`config.mk`:
```
export PLATFORM = asap7
export DESIGN_NAME = kiscv_control
export DESIGN_NICKNAME = d
export VERILOG_FILES = /design/src/rtl/kiscv_control.sv
export SDC_FILE = /design/constraint.sdc
export NUM_CORES = 1
export LEC_CHECK = 0
export BUFFER_PORTS_ARGS = -buffer_cell BUFx2_ASAP7_75t_R
export CAP_MARGIN = 25
export CORE_AREA = 1 1 6.1 6.3
export CORNER = BC
export DETAILED_ROUTE_END_ITERATION = 10
export DIE_AREA = 0 0 7.1 7.3
export GPL_ROUTABILITY_DRIVEN = 0
export PLACE_DENSITY = 0.83
export SLEW_MARGIN = 10
export SYNTH_ARGS = -nofsm -noshare
export SYNTH_HDL_FRONTEND = slang
export SYNTH_SLANG_ARGS = --single-unit
```
`constraint.sdc`:
```
# times in ps, capacitances in fF
create_clock -name clk -period 210 [get_ports clk]
set_clock_uncertainty 5 [all_clocks]
set_input_delay 0 -clock clk [delete_from_list [all_inputs] [get_ports clk]]
set_output_delay 0 -clock clk [all_outputs]
set_load 2 [all_outputs]
```
`src/rtl/kiscv_control.sv`:
```
// rtl/kiscv_control.sv - KISC-V multi-cycle control FSM and APB master (KISCV_IRQ_EN adds the irq input)
module kiscv_control #(
  parameter logic [31:0] SYS_ADDR  = 32'h4,
  parameter bit          FENCE_NOP = 1'b1
) (
  input  logic        clk,
  input  logic        rst_n,
  input  logic [31:0] instruction,
  input  logic        branch_cond,
  input  logic        pready,
`ifdef KISCV_IRQ_EN
  input  logic        irq,
`endif
  output logic        psel,
  output logic        penable,
  output logic        pwrite,
  output logic        mem_access,
  output logic        sys_load,
  output logic        sys_load_pc,
  output logic        lui_flag,
  output logic        jal_flag,
  output logic        alu_flag,
  output logic        load_branch,
  output logic        load_jalr,
  output logic        load_pc,
  output logic        alu_rs1,
  output logic        alu_imm_i,
  output logic        immediate,
  output logic        ir_load,
  output logic        pc_load,
  output logic        pc_inc,
  output logic        reg_we,
  output logic [3:0]  state
);

  typedef enum logic [3:0] {
    S_RST = 4'd0, S_FS = 4'd1, S_FA = 4'd2, S_EX = 4'd3,
    S_MS  = 4'd4, S_MA = 4'd5, S_WS = 4'd6, S_WA = 4'd7,
    S_RS  = 4'd8, S_RA = 4'd9, S_JP = 4'd10
  } state_t;

  localparam logic [6:0] OPC_OP     = 7'b0110011;
  localparam logic [6:0] OPC_OP_IMM = 7'b0010011;
  localparam logic [6:0] OPC_LUI    = 7'b0110111;
  localparam logic [6:0] OPC_AUIPC  = 7'b0010111;
  localparam logic [6:0] OPC_JAL    = 7'b1101111;
  localparam logic [6:0] OPC_JALR   = 7'b1100111;
  localparam logic [6:0] OPC_BRANCH = 7'b1100011;
  localparam logic [6:0] OPC_LOAD   = 7'b0000011;
  localparam logic [6:0] OPC_STORE  = 7'b0100011;
  localparam logic [6:0] OPC_MISC   = 7'b0001111;

  state_t     st;
  logic [6:0] opcode;
  logic       op_load, op_store, op_mem, op_fence_nop, op_retire_ex;
  logic       irq_take;
  state_t     ex_next;
  logic       unused_ok;

  assign opcode       = instruction[6:0];
  assign op_load      = (opcode == OPC_LOAD);
  assign op_store     = (opcode == OPC_STORE);
  assign op_mem       = op_load | op_store;
  assign op_fence_nop = FENCE_NOP && (opcode == OPC_MISC);

  // Opcodes that finish entirely in EX; anything else non-memory traps.
  assign op_retire_ex = (opcode == OPC_OP) | (opcode == OPC_OP_IMM) |
                        (opcode == OPC_LUI) | (opcode == OPC_AUIPC) |
                        (opcode == OPC_JAL) | (opcode == OPC_JALR) |
                        (opcode == OPC_BRANCH) | op_fence_nop;

`ifdef KISCV_IRQ_EN
  assign irq_take = irq & ~op_mem;
`else
  assign irq_take = 1'b0;
`endif

  always_comb begin
    ex_next = S_FS;
    if (op_mem)
      ex_next = S_MS;
    else if (!op_retire_ex || irq_take)
      ex_next = S_WS;
  end

  // The system address lives in the datapath; upper IR bits are decoded there.
  assign unused_ok = ^{instruction[31:7], SYS_ADDR};
  assign state     = st;

  always_ff @(posedge clk) begin
    if (!rst_n) begin
      st <= S_RST;
    end else begin
      case (st)
        S_RST:   st <= S_FS;
        S_FS:    st <= S_FA;
        S_FA:    if (pready) st <= S_EX;
        S_EX:    st <= ex_next;
        S_MS:    st <= S_MA;
        S_MA:    if (pready) st <= S_FS;
        S_WS:    st <= S_WA;
        S_WA:    if (pready) st <= S_RS;
        S_RS:    st <= S_RA;
        S_RA:    if (pready) st <= S_JP;
        S_JP:    st <= S_FS;
        default: st <= S_RST;
      endcase
    end
  end

  always_comb begin
    psel        = 1'b0;
    penable     = 1'b0;
    pwrite      = 1'b0;
    mem_access  = 1'b0;
    sys_load    = 1'b0;
    sys_load_pc = 1'b0;
    lui_flag    = 1'b0;
    jal_flag    = 1'b0;
    alu_flag    = 1'b0;
    load_branch = 1'b0;
    load_jalr   = 1'b0;
    load_pc     = 1'b0;
    alu_rs1     = 1'b0;
    alu_imm_i   = 1'b0;
    immediate   = 1'b0;
    ir_load     = 1'b0;
    pc_load     = 1'b0;
    pc_inc      = 1'b0;
    reg_we      = 1'b0;
    case (st)
      S_FS: psel = 1'b1;
      S_FA: begin
        psel    = 1'b1;
        penable = 1'b1;
        ir_load = pready;
      end
      S_EX: begin
        case (opcode)
          OPC_OP: begin
            alu_flag = 1'b1;
            alu_rs1  = 1'b1;
            reg_we   = 1'b1;
            pc_inc   = 1'b1;
          end
          OPC_OP_IMM: begin
            alu_flag  = 1'b1;
            immediate = 1'b1;
            alu_imm_i = 1'b1;
            reg_we    = 1'b1;
            pc_inc    = 1'b1;
          end
          OPC_LUI, OPC_AUIPC: begin
            lui_flag = 1'b1;
            reg_we   = 1'b1;
            pc_inc   = 1'b1;
          end
          OPC_JAL: begin
            jal_flag = 1'b1;
            reg_we   = 1'b1;
            pc_load  = 1'b1;
          end
          OPC_JALR: begin
            load_jalr = 1'b1;
            load_pc   = 1'b1;
            alu_imm_i = 1'b1;
            reg_we    = 1'b1;
            pc_load   = 1'b1;
          end
          OPC_BRANCH: begin
            load_branch = 1'b1;
            alu_rs1     = 1'b1;
            pc_load     = branch_cond;
            pc_inc      = ~branch_cond;
          end
          default: pc_inc = op_fence_nop;
        endcase
      end
      S_MS, S_MA: begin
        psel       = 1'b1;
        mem_access = 1'b1;
        alu_imm_i  = op_load;
        pwrite     = op_store;
        if (st == S_MA) begin
          penable = 1'b1;
          reg_we  = pready & op_load;
          pc_inc  = pready;
        end
      end
      S_WS, S_WA: begin
        psel     = 1'b1;
        sys_load = 1'b1;
        pwrite   = 1'b1;
        penable  = (st == S_WA);
      end
      S_RS, S_RA: begin
        psel     = 1'b1;
        sys_load = 1'b1;
        penable  = (st == S_RA);
        ir_load  = (st == S_RA) & pready;
      end
      S_JP: begin
        sys_load_pc = 1'b1;
        pc_load     = 1'b1;
      end
      default: ;
    endcase
  end

endmodule

```
### Yosys cells after proc, flatten, opt, wreduce, memory -nomap -nowiden

Cells that the tools add are included.

* reduce and logical (&&, ||, !) cells: 15
* eq/ne operators: 24
* bitwise operators: 11
* muxes and demuxes: 39

Operator list (count)
* $pmux W4 S10: 1
* $mux W1: 23
* $eq A7 B6 Y1 const B: 3
* $eq A7 B7 Y1 const B: 3
* $mux W4: 5
* $reduce_or A2 Y1: 9
* $eq A4 B3 Y1 const B: 4
* $eq A7 B5 Y1 const B: 2
* $pmux W1 S2: 7
* $eq A4 B4 Y1 const B: 3
* $eq A4 B2 Y1 const B: 2
* $ne A2 B2 Y1 const B: 4
* $or A1 B1 Y1: 8
* $reduce_or A4 Y1: 2
* $reduce_or A8 Y1: 1
* $eq A7 B2 Y1 const B: 1
* $eq A7 B4 Y1 const B: 1
* $reduce_or A6 Y1: 1
* $eq A4 B1 Y1 const B: 1
* $logic_not A4 Y1: 1
* $pmux W1 S4: 1
* $reduce_and A4 Y1: 1
* $mux W3: 1
* $pmux W1 S3: 1
* other kinds (2): 3

* word-level logic and storage cells: 90
* output and inout bits: 23
* input bits: 36
* bits in registers: 4

### Logic depth before layout (Yosys ltp)

Gate-level depths: netlist (run 1).

* depth after elaboration: 11
* gate-level depth with buffers: 6

### Worst setup path before layout (run 1)

No wires, ideal clock.

* kind: register to output
* from: register st[2], in the netlist state[2]
* to: output port reg_we
* slack: 48.2 ps
* arrival: 156.8 ps
* stages on the path, launching flop included: 6
* path through: DFFHQNx1 BUFx4f OR3x1 OR3x2 OR4x1 NAND2x1

* cells in the longest elaborated chain, start to end: 3
* elaborated cells on any way between the ends: 6

RTL lines
* from (decl): line 53 `state_t st;`
* from (signal assigned): line 98 `S_EX: st <= ex_next;`
* $eq A4 B3 Y1, on equally long branches: line 131, 184
* $mux W1 or $reduce_or A2 Y1 (tied branches): line 184, 131
* $pmux W1 S2 (*): line 131 `case (st)`
* to (decl): line 32 `output logic reg_we,`

Mark *: on every way between the ends. The rest lies on a longest branch, timed or not.

### Worst setup path in the final report (run 1)

* from: register st[3], in the netlist state[3]
* to: output port reg_we

The elaborated chain is that of the path after synthesis.

==> flow_metrics.env, run 1 <==
export IMPL_final_common_cell="BUFx2_ASAP7_75t_R"
export IMPL_power_per_cell_area_mw_per_mm2=13800
export IMPL_num_vias=1028
export IMPL_route_antenna_remaining_nets=0
export IMPL_placement_io_buffers=33
export IMPL_remaining_drc_errors=0
export IMPL_synth_sequential_area_ratio_pct=11.46
export IMPL_number_of_global_route_vias_before_repair=1041
export IMPL_clkSlewWorstSetupHoldPaths_ps=8
export IMPL_cts_buffers_inserted=3
export IMPL_grt_setup_unrepaired="false"
export IMPL_initial_core_util_pct=39.50
export IMPL_fin_hold_ws_ps=2.690
export IMPL_mappedNetlistArea_um2=10.18
export IMPL_finished_cell_area_um2=13.92
export IMPL_yosys_area_top_type="DFFHQNx1_ASAP7_75t_R"
export IMPL_overflow_left_after_global_routing=0
export IMPL_detailedRoute_firstIterationViolations=37
export IMPL_largest_register_ffs=4
export IMPL_die_area_um2=51.83
export IMPL_slew_headroom_pct=85.32
export IMPL_power_static_leakage_uw=0.009502
export IMPL_clock_latency_ps=25
export IMPL_antenna_diode_count=0
export IMPL_ctsHtreeMaxLevel=1
export IMPL_cts_sinks=4
export IMPL_maxSlewViolCount=0
export IMPL_outcome="finished clean"
export IMPL_m3RoutedLength_um=134
export IMPL_post_drt_wl_per_cell_um=1.580
export IMPL_die_height_um=7.300
export IMPL_synthDominantCellAreaShare_pct=11.46
export IMPL_wl_m2_um=86
export IMPL_crit_path_max_fanout=7
export IMPL_final_seq_area_um2=1.210
export IMPL_final_period_utilization_pct=96.74
export IMPL_clockBufferDepth=2
export IMPL_nets=174
export IMPL_final_cell_mix="BUFx2_ASAP7_75t_R (39), INVx1_ASAP7_75t_R (10), AO21x1_ASAP7_75t_R (9), AND3x1_ASAP7_75t_R (8), NAND2x1_ASAP7_75t_R (7)"
export IMPL_worstMarginPinSlew_ps=46.98
export IMPL_netlist_top_cells_area="DFFHQNx1_ASAP7_75t_R (11%), AO21x1_ASAP7_75t_R (7.7%), AND3x1_ASAP7_75t_R (6.9%), NAND2x1_ASAP7_75t_R (6.0%), OA21x2_ASAP7_75t_R (6.0%)"
export IMPL_synth_cell_type_count=30
export IMPL_buffer_type_at_the_clock_tree_root="BUFx2_ASAP7_75t_R"
export IMPL_finalCriticalPeriod_ps=203.2
export IMPL_ioPinCount=59
export IMPL_finalHoldViolations=0
export IMPL_report_final_setup_viol=0
export IMPL_placement_rows=19
export IMPL_crit_arrival_ps=198
export IMPL_critPathCaptureType="primary output"
export IMPL_multi_input_comb_area_um2=7.523
export IMPL_number_of_standard_cells_after_synthesis=99
export IMPL_dr_wl_m4_um=48
export IMPL_postRouteWirelength_um=275
export IMPL_synth_seq_cells=4
export IMPL_tritoncts="built"
export IMPL_dpl_hpwl_um=219.5
export IMPL_maximum_frequency_from_static_timing_analysis_ghz=4.922
export IMPL_drive_above_1_share_pct=59.56
export IMPL_worst_hold_path_type="in2reg"
export IMPL_grt_first_pass_wirelength_um=443
export IMPL_synthesis_yosys_warnings=1
export IMPL_timing_critical_path_required_ps=205
export IMPL_vdd_ir_drop_max_uv=8058
export IMPL_synth_nets=135
export IMPL_dr_pass1_iters=3
export IMPL_routed_via_density=5.908
export IMPL_grt_total_usage_pct=6.625
export IMPL_setup_worst_path_start_class="flip-flop"
export IMPL_area_growth_synth_to_final_pct=36.82
export IMPL_dpl_instance_area_um2=13.43
export IMPL_syn_avg_cell_area_um2=0.1028
export IMPL_crit_type="reg2out"
export IMPL_dr_max_layer_used="M5"
export IMPL_core_footprint_um2=25.76
export IMPL_grt_start_max_net_pins=12
export IMPL_fillers=163
export IMPL_timing_setup_tns_ps=0
export IMPL_timing_max_cap_violations=0
export IMPL_die_wd_um=7.100
path summary, 6_finish.rpt:
path | startpoint | end | slack (ps) | depth (start not counted)
hold reg to reg | state[1] | state[3] | 66 | 3
setup / recovery | state[3] | reg_we | 7 | 6
setup reg to reg | state[3] | state[0] | 33 | 5
hold / removal | rst_n | state[1] | 3 | 3
logic make-up (layout without fill, tap and decap cells):
family | count (synthesis) | in the layout | synth area share (%)
AND/OR/NAND/NOR | 46 | 46 | 44.84
XOR/XNOR | 1 | 1 | 1.576
buffers and inverters | 22 | 59 | 14.61
flip-flops | 4 | 4 | 11.46
AO/OA/AOI/OAI | 26 | 26 | 27.51
layer usage:
metal / GRT usage (%) / up-vias
M1: - / 427
M2: 12.11 / 519
M3: 13.81 / 74
M4: 5.280 / 8
M5: 1.025 / 0
M6: 0 / 0
M7: 0 / -
layout make-up:
type                       instances  area share, %
inverter                          15          5.759
clock buffer                       3          1.571
tap                               38          7.958
sequential                         4          8.691
timing repair buffer              41          21.99
multi-input combinational         73          54.03
power breakdown:
part | switching [µW] | internal, µW | leakage [µW]
registers | 11.0 | 37.1 | 0.000772
clock network | 12.0 | 18.8 | 0.000130
logic | 54.8 | 58.4 | 0.00860
timing repair:
item | 4_1_cts | 5_1_grt
setup buffers | 0 | 1
pin swaps | 0 | 1
setup endpoints to repair | 3 | 2
hold buffers | 2 | 0
gates resized for setup | 2 | 2
endpoints found under the hold margin | 3 | 0
through the flow:
stage                     util (%)  setup slack, ps  power [µW]  std cells
after floorplan                  -            48.21       130.1         99
after global placement       52.12            22.80       157.7        168
after detailed placement     52.12            20.60       159.8        168
after CTS                    53.65            2.139       191.9        173
after global routing         54.05           0.7528       199.4        174
final                        54.05            6.838       192.1        174
cell usage after synthesis:
library cell	n
AND4x1_ASAP7_75t_R	3
NOR3x2_ASAP7_75t_R	1
DFFHQNx1_ASAP7_75t_R	4
BUFx3_ASAP7_75t_R	2
BUFx4f_ASAP7_75t_R	2
AND2x4_ASAP7_75t_R	1
AO32x1_ASAP7_75t_R	3
OA21x2_ASAP7_75t_R	6
AND2x2_ASAP7_75t_R	5
OR3x1_ASAP7_75t_R	4
BUFx6f_ASAP7_75t_R	1
OR3x2_ASAP7_75t_R	2
OR4x1_ASAP7_75t_R	4
AND4x2_ASAP7_75t_R	1
OR2x2_ASAP7_75t_R	4
BUFx2_ASAP7_75t_R	2
OAI21x1_ASAP7_75t_R	2
XNOR2x2_ASAP7_75t_R	1
AND5x1_ASAP7_75t_R	1
OA211x2_ASAP7_75t_R	5
INVx6_ASAP7_75t_R	1
INVx2_ASAP7_75t_R	4
AO211x2_ASAP7_75t_R	1
AND3x1_ASAP7_75t_R	8
OR5x1_ASAP7_75t_R	1
AO21x1_ASAP7_75t_R	9
INVx1_ASAP7_75t_R	10
NOR2x1_ASAP7_75t_R	2
NAND2x1_ASAP7_75t_R	7
OR4x2_ASAP7_75t_R	2
critical path, stage by stage, from the launching register on:
cell and delay, ps:
DFFHQNx2_ASAP7_75t_R 54, INVx6_ASAP7_75t_R 10, OR3x1_ASAP7_75t_R 26, OR3x2_ASAP7_75t_R 28, OR4x1_ASAP7_75t_R 28, NAND2x1_ASAP7_75t_R 8
BUFx2_ASAP7_75t_R 16
Note: power is estimated with default switching activity, not from simulation.
==> run 2, diff against run 1 <==
REMOVE_ABC_BUFFERS = 1   (was unset)
==> flow_metrics.env, run 2 (synthesized netlist as in run 1, its figures left out) <==
export IMPL_dpl_hpwl_um=224.6
export IMPL_crit_type="reg2out"
export IMPL_overflow_left_after_global_routing=0
export IMPL_fin_hold_ws_ps=2.359
export IMPL_outcome="finished clean"
export IMPL_nets=176
export IMPL_largest_register_ffs=4
export IMPL_detailedRoute_firstIterationViolations=40
export IMPL_placement_io_buffers=33
export IMPL_timing_hold_worst_endpoint="state[3]"
export IMPL_die_area_um2=51.83
export IMPL_launching_point_of_the_worst_reg2reg_path="state[3]"
export IMPL_area_growth_synth_to_final_pct=38.39
export IMPL_die_height_um=7.300
export IMPL_timing_setup_tns_ps=0
export IMPL_gate_power_share_pct=61.4
export IMPL_drive_above_1_share_pct=59.42
export IMPL_ioPinCount=59
export IMPL_dr_pass1_iters=2
export IMPL_worstHoldStart="pready"
export IMPL_num_vias=1094
export IMPL_ctsHtreeMaxLevel=1
export IMPL_clkSlewWorstSetupHoldPaths_ps=7
export IMPL_setup_worst_path_start_class="flip-flop"
export IMPL_sequential_group_share_of_total_power_pct=23.0
export IMPL_power_static_leakage_uw=0.009654
export IMPL_routed_via_density=6.216
export IMPL_maximum_frequency_from_static_timing_analysis_ghz=4.902
export IMPL_netSwitchingFraction_pct=39.64
export IMPL_power_per_cell_area_mw_per_mm2=13750
export IMPL_internal_power_uw=116.9
export IMPL_finalHoldViolations=0
export IMPL_route_antenna_remaining_nets=0
export IMPL_slew_headroom_pct=84.70
export IMPL_ff2ff_setup_slack_ps=36
export IMPL_fillers=164
export IMPL_worst_r2r_endpoint="state[0]"
export IMPL_finalCriticalPeriod_ps=204.0
export IMPL_cts_sinks=4
export IMPL_final_cell_mix="BUFx2_ASAP7_75t_R (38), INVx1_ASAP7_75t_R (10), AO21x1_ASAP7_75t_R (9), AND3x1_ASAP7_75t_R (8), BUFx3_ASAP7_75t_R (8)"
export IMPL_vdd_ir_drop_max_uv=6998
export IMPL_timing_critical_path_required_ps=205
export IMPL_placement_rows=19
export IMPL_number_of_global_route_vias_before_repair=1057
export IMPL_switching_power_uw=76.77
export IMPL_final_common_cell="BUFx2_ASAP7_75t_R"
export IMPL_crit_arrival_ps=199
export IMPL_grt_total_usage_pct=6.610
export IMPL_core_footprint_um2=25.76
export IMPL_remaining_drc_errors=0
export IMPL_clock_latency_ps=25
export IMPL_r2r_cells=5
export IMPL_timing_hold_worst_path_depth=3
export IMPL_die_wd_um=7.100
export IMPL_initial_core_util_pct=39.50
export IMPL_postRouteWirelength_um=273
export IMPL_maxSlewViolCount=0
export IMPL_critPathCaptureType="primary output"
export IMPL_timing_max_cap_violations=0
export IMPL_cts_buffers_inserted=3
export IMPL_grt_setup_unrepaired="false"
export IMPL_worst_hold_path_type="in2reg"
export IMPL_crit_path_max_fanout=7
export IMPL_buffer_type_at_the_clock_tree_root="BUFx2_ASAP7_75t_R"
export IMPL_report_final_setup_viol=0
export IMPL_antenna_diode_count=0
export IMPL_grt_start_max_net_pins=11
export IMPL_grt_first_pass_wirelength_um=449
export IMPL_worstMarginPinSlew_ps=48.94
export IMPL_post_drt_wl_per_cell_um=1.551
export IMPL_final_period_utilization_pct=97.15
export IMPL_tritoncts="built"
export IMPL_clock_power_share_pct=15.6
export IMPL_clockBufferDepth=2
-- run 2: changes by cell type in the layout (fill, tap and decap cells not counted), sizes merged --
cell	delta
BUF	+2
-- run 2: metal layers --
layer  up-vias  global-route usage, %  routed length, µm
M3          85                  13.94                138
M2         571                  12.61                 89
M1         431                      -                  -
M6           0                      0                  0
M7           -                      0                  0
M5           0                  1.623                  6
M4           7                  3.899                 38
-- run 2: worst max path at each step --
stage | from | slack (ps) | depth (start not counted) | to
after floorplan | state[3] | 27 | 5 | reg_we
after global placement | state[0] | 28 | 6 | alu_imm_i
after detailed placement | state[0] | 27 | 6 | alu_imm_i
after CTS | state[2] | 2 | 6 | alu_imm_i
after global routing | state[3] | 0.3 | 6 | reg_we
final | state[3] | 6 | 6 | reg_we
-- run 2: power groups by stage --
stage / sequential, µW / combinational (µW) / clock (µW)
finish: 44.5 / 119 / 30.2
global route: 44.7 / 124 / 32.2
floorplan: 51.0 / 71.4 / 0
global placement: 45.6 / 112 / 0
detailed placement: 45.9 / 113 / 0
CTS: 45.6 / 114 / 30.4
-- run 2: what timing repair did --
action,4_1_cts,5_1_grt
hold buffers,2,0
endpoints found under the hold margin,3,0
gates cloned,0,0
endpoints found under the setup margin,1,2
setup buffers,0,2
gates resized for setup,1,1
-- run 2: worst max-delay path, stage by stage (launching register included) --
cell	delay (ps)
DFFHQNx1_ASAP7_75t_R	54
INVx6_ASAP7_75t_R	10
OR3x1_ASAP7_75t_R	26
OR3x2_ASAP7_75t_R	28
OR4x1_ASAP7_75t_R	28
NAND2x1_ASAP7_75t_R	8
BUFx2_ASAP7_75t_R	16
-- run 2: per-stage QoR --
step / utilization [%] / total power, µW / cells / area, µm² / worst slack, ps
after floorplan: - / 122.4 / 92 / 9.477 / 26.89
after global placement: 52.46 / 157.7 / 169 / 13.52 / 28.23
after detailed placement: 52.46 / 159.1 / 169 / 13.52 / 27.21
after CTS: 53.93 / 190.2 / 174 / 13.89 / 2.225
after global routing: 54.67 / 201.1 / 176 / 14.08 / 0.3353
final: 54.67 / 193.7 / 176 / 14.08 / 5.985
-- run 2: cell type report --
class	instances	area [µm²]	area share, %
clock buffer	3	0.2187	1.553
multi-input combinational	73	7.523	53.42
sequential	4	1.196	8.489
inverter	15	0.7873	5.590
timing repair buffer	43	3.251	23.08
tap	38	1.108	7.867
==> run 3, diff against run 2 <==
CORE_AREA = 0.5 0.5 5.6 5.8   (was 1 1 6.1 6.3)
DIE_AREA = 0 0 6.1 6.3   (was 0 0 7.1 7.3)
==> flow_metrics.env, run 3 (synthesized netlist as in run 1, its figures left out) <==
export IMPL_tritoncts="built"
export IMPL_post_cts_setup_buffers=0
export IMPL_r2r_cells=5
export IMPL_crit_type="reg2out"
export IMPL_placement_rows=19
export IMPL_initial_core_util_pct=39.50
export IMPL_m3RoutedLength_um=126
export IMPL_power_per_cell_area_mw_per_mm2=13590
export IMPL_largest_register_ffs=4
export IMPL_cts_sinks=4
export IMPL_worstMarginPinSlew_ps=47.44
export IMPL_maxSlewViolCount=0
export IMPL_vdd_ir_drop_max_uv=5717
export IMPL_worst_r2r_endpoint="state[0]"
export IMPL_postRouteWirelength_um=243
export IMPL_overflow_left_after_global_routing=0
export IMPL_ioPinCount=59
export IMPL_dpl_hpwl_um=198.2
export IMPL_timing_critical_path_required_ps=205
export IMPL_dr_wl_m4_um=30
export IMPL_dr_pass1_iters=3
export IMPL_clock_latency_ps=25
export IMPL_crit_path_max_fanout=10
export IMPL_finalHoldViolations=0
export IMPL_grt_total_usage_pct=8.263
export IMPL_maximum_frequency_from_static_timing_analysis_ghz=4.926
export IMPL_cpPeakStageDelay_ps=56
export IMPL_wl_m2_um=82
export IMPL_clkSlewWorstSetupHoldPaths_ps=7
export IMPL_remaining_drc_errors=0
export IMPL_number_of_global_route_vias_before_repair=1008
export IMPL_timing_hold_worst_path_depth=3
export IMPL_routed_via_density=5.948
export IMPL_drive_above_1_share_pct=57.78
export IMPL_grt_setup_unrepaired="false"
export IMPL_grt_start_max_net_pins=12
export IMPL_die_area_um2=38.43
export IMPL_ctsHtreeMaxLevel=1
export IMPL_setup_worst_path_start_class="flip-flop"
export IMPL_area_growth_synth_to_final_pct=35.67
export IMPL_final_cell_mix="BUFx2_ASAP7_75t_R (38), INVx1_ASAP7_75t_R (10), AO21x1_ASAP7_75t_R (9), AND3x1_ASAP7_75t_R (8), NAND2x1_ASAP7_75t_R (7)"
export IMPL_die_height_um=6.300
export IMPL_path_cells="INVx2 -> OR4x2 -> NOR3x2 -> AND2x4 -> OR3x2 -> BUFx2"
export IMPL_post_drt_wl_per_cell_um=1.405
export IMPL_cp_slowest_cell="DFFHQNx2_ASAP7_75t_R"
export IMPL_launching_point_of_the_worst_reg2reg_path="state[3]"
export IMPL_outcome="finished clean"
export IMPL_power_static_leakage_uw=0.009391
export IMPL_final_common_cell="BUFx2_ASAP7_75t_R"
export IMPL_detailedRoute_firstIterationViolations=18
export IMPL_buffer_type_at_the_clock_tree_root="BUFx2_ASAP7_75t_R"
export IMPL_timing_max_cap_violations=0
export IMPL_timing_setup_tns_ps=0
export IMPL_crit_arrival_ps=198
export IMPL_ff2ff_setup_slack_ps=38
export IMPL_finalCriticalPeriod_ps=203.0
export IMPL_cts_buffers_inserted=3
export IMPL_route_antenna_remaining_nets=0
export IMPL_worst_setup_path_endpoint="alu_imm_i"
export IMPL_slew_headroom_pct=85.17
export IMPL_worst_hold_path_type="in2reg"
export IMPL_critPathCaptureType="primary output"
export IMPL_crit_path_start="state[2]"
export IMPL_dr_max_layer_used="M5"
export IMPL_grt_first_pass_wirelength_um=409
export IMPL_nets=173
export IMPL_fin_hold_ws_ps=2.388
export IMPL_final_period_utilization_pct=96.67
export IMPL_num_vias=1029
export IMPL_placement_io_buffers=33
export IMPL_antenna_diode_count=0
export IMPL_core_footprint_um2=25.76
export IMPL_clockBufferDepth=2
export IMPL_die_wd_um=6.100
export IMPL_report_final_setup_viol=0
## run 3: report_power, final
part	leakage, µW	internal, µW	switching [µW]
clock	0.000130	18.8	11.0
sequential	0.000690	36.7	6.95
combinational	0.00857	56.7	57.4
total	0.00939	112	75.4
## run 3: worst max-delay path: cells and delay by family (launching register included)
family        cells  cell delay [ps]
simple gates      4               84
buf+inv           2               30
flops             1               56
## run 3: layout make-up
class / instances / area, µm²
inverters: 15 / 0.7873
repair buffers: 40 / 2.989
flip-flops and latches: 4 / 1.181
multi-input cells: 73 / 7.523
fillers: 161 / 11.96
well taps: 38 / 1.108
clock buffers: 3 / 0.2187
## run 3: per-stage QoR
| stage | setup WS (ps) | area, µm² | instances | utilization (%) | total power [µW] |
|---|---|---|---|---|---|
| after global placement | 27.79 | 13.43 | 168 | 52.12 | 155.3 |
| after floorplan | 26.89 | 9.477 | 92 | - | 122.4 |
| final | 6.991 | 13.81 | 173 | 53.59 | 187.6 |
| after CTS | 8.009 | 13.81 | 173 | 53.59 | 188.3 |
| after global routing | 0.5106 | 13.81 | 173 | 53.59 | 195.9 |
| after detailed placement | 26.30 | 13.43 | 168 | 52.12 | 157.3 |
## run 3: worst min path at each step
stage	startpoint	endpoint	slack (ps)
3_3_place_gp	rst_n	state[3]	14
6_report	pready	state[3]	2
4_1_cts	pready	state[3]	2
5_1_grt	pready	state[3]	1
3_5_place_dp	rst_n	state[3]	14
2_1_floorplan	rst_n	state[3]	-5
## run 3: layer usage
metal | vias up | track usage (%)
M1 | 425 | -
M4 | 8 | 4.483
M5 | 0 | 1.647
M6 | 0 | 0
M7 | - | 0
M2 | 531 | 17.41
M3 | 65 | 16.79
## run 3: repair_timing
action / CTS / global route
hold buffers: 2 / 0
gates resized for setup: 1 / 0
hold endpoints to repair: 3 / 0
endpoints found under the setup margin: 1 / 0
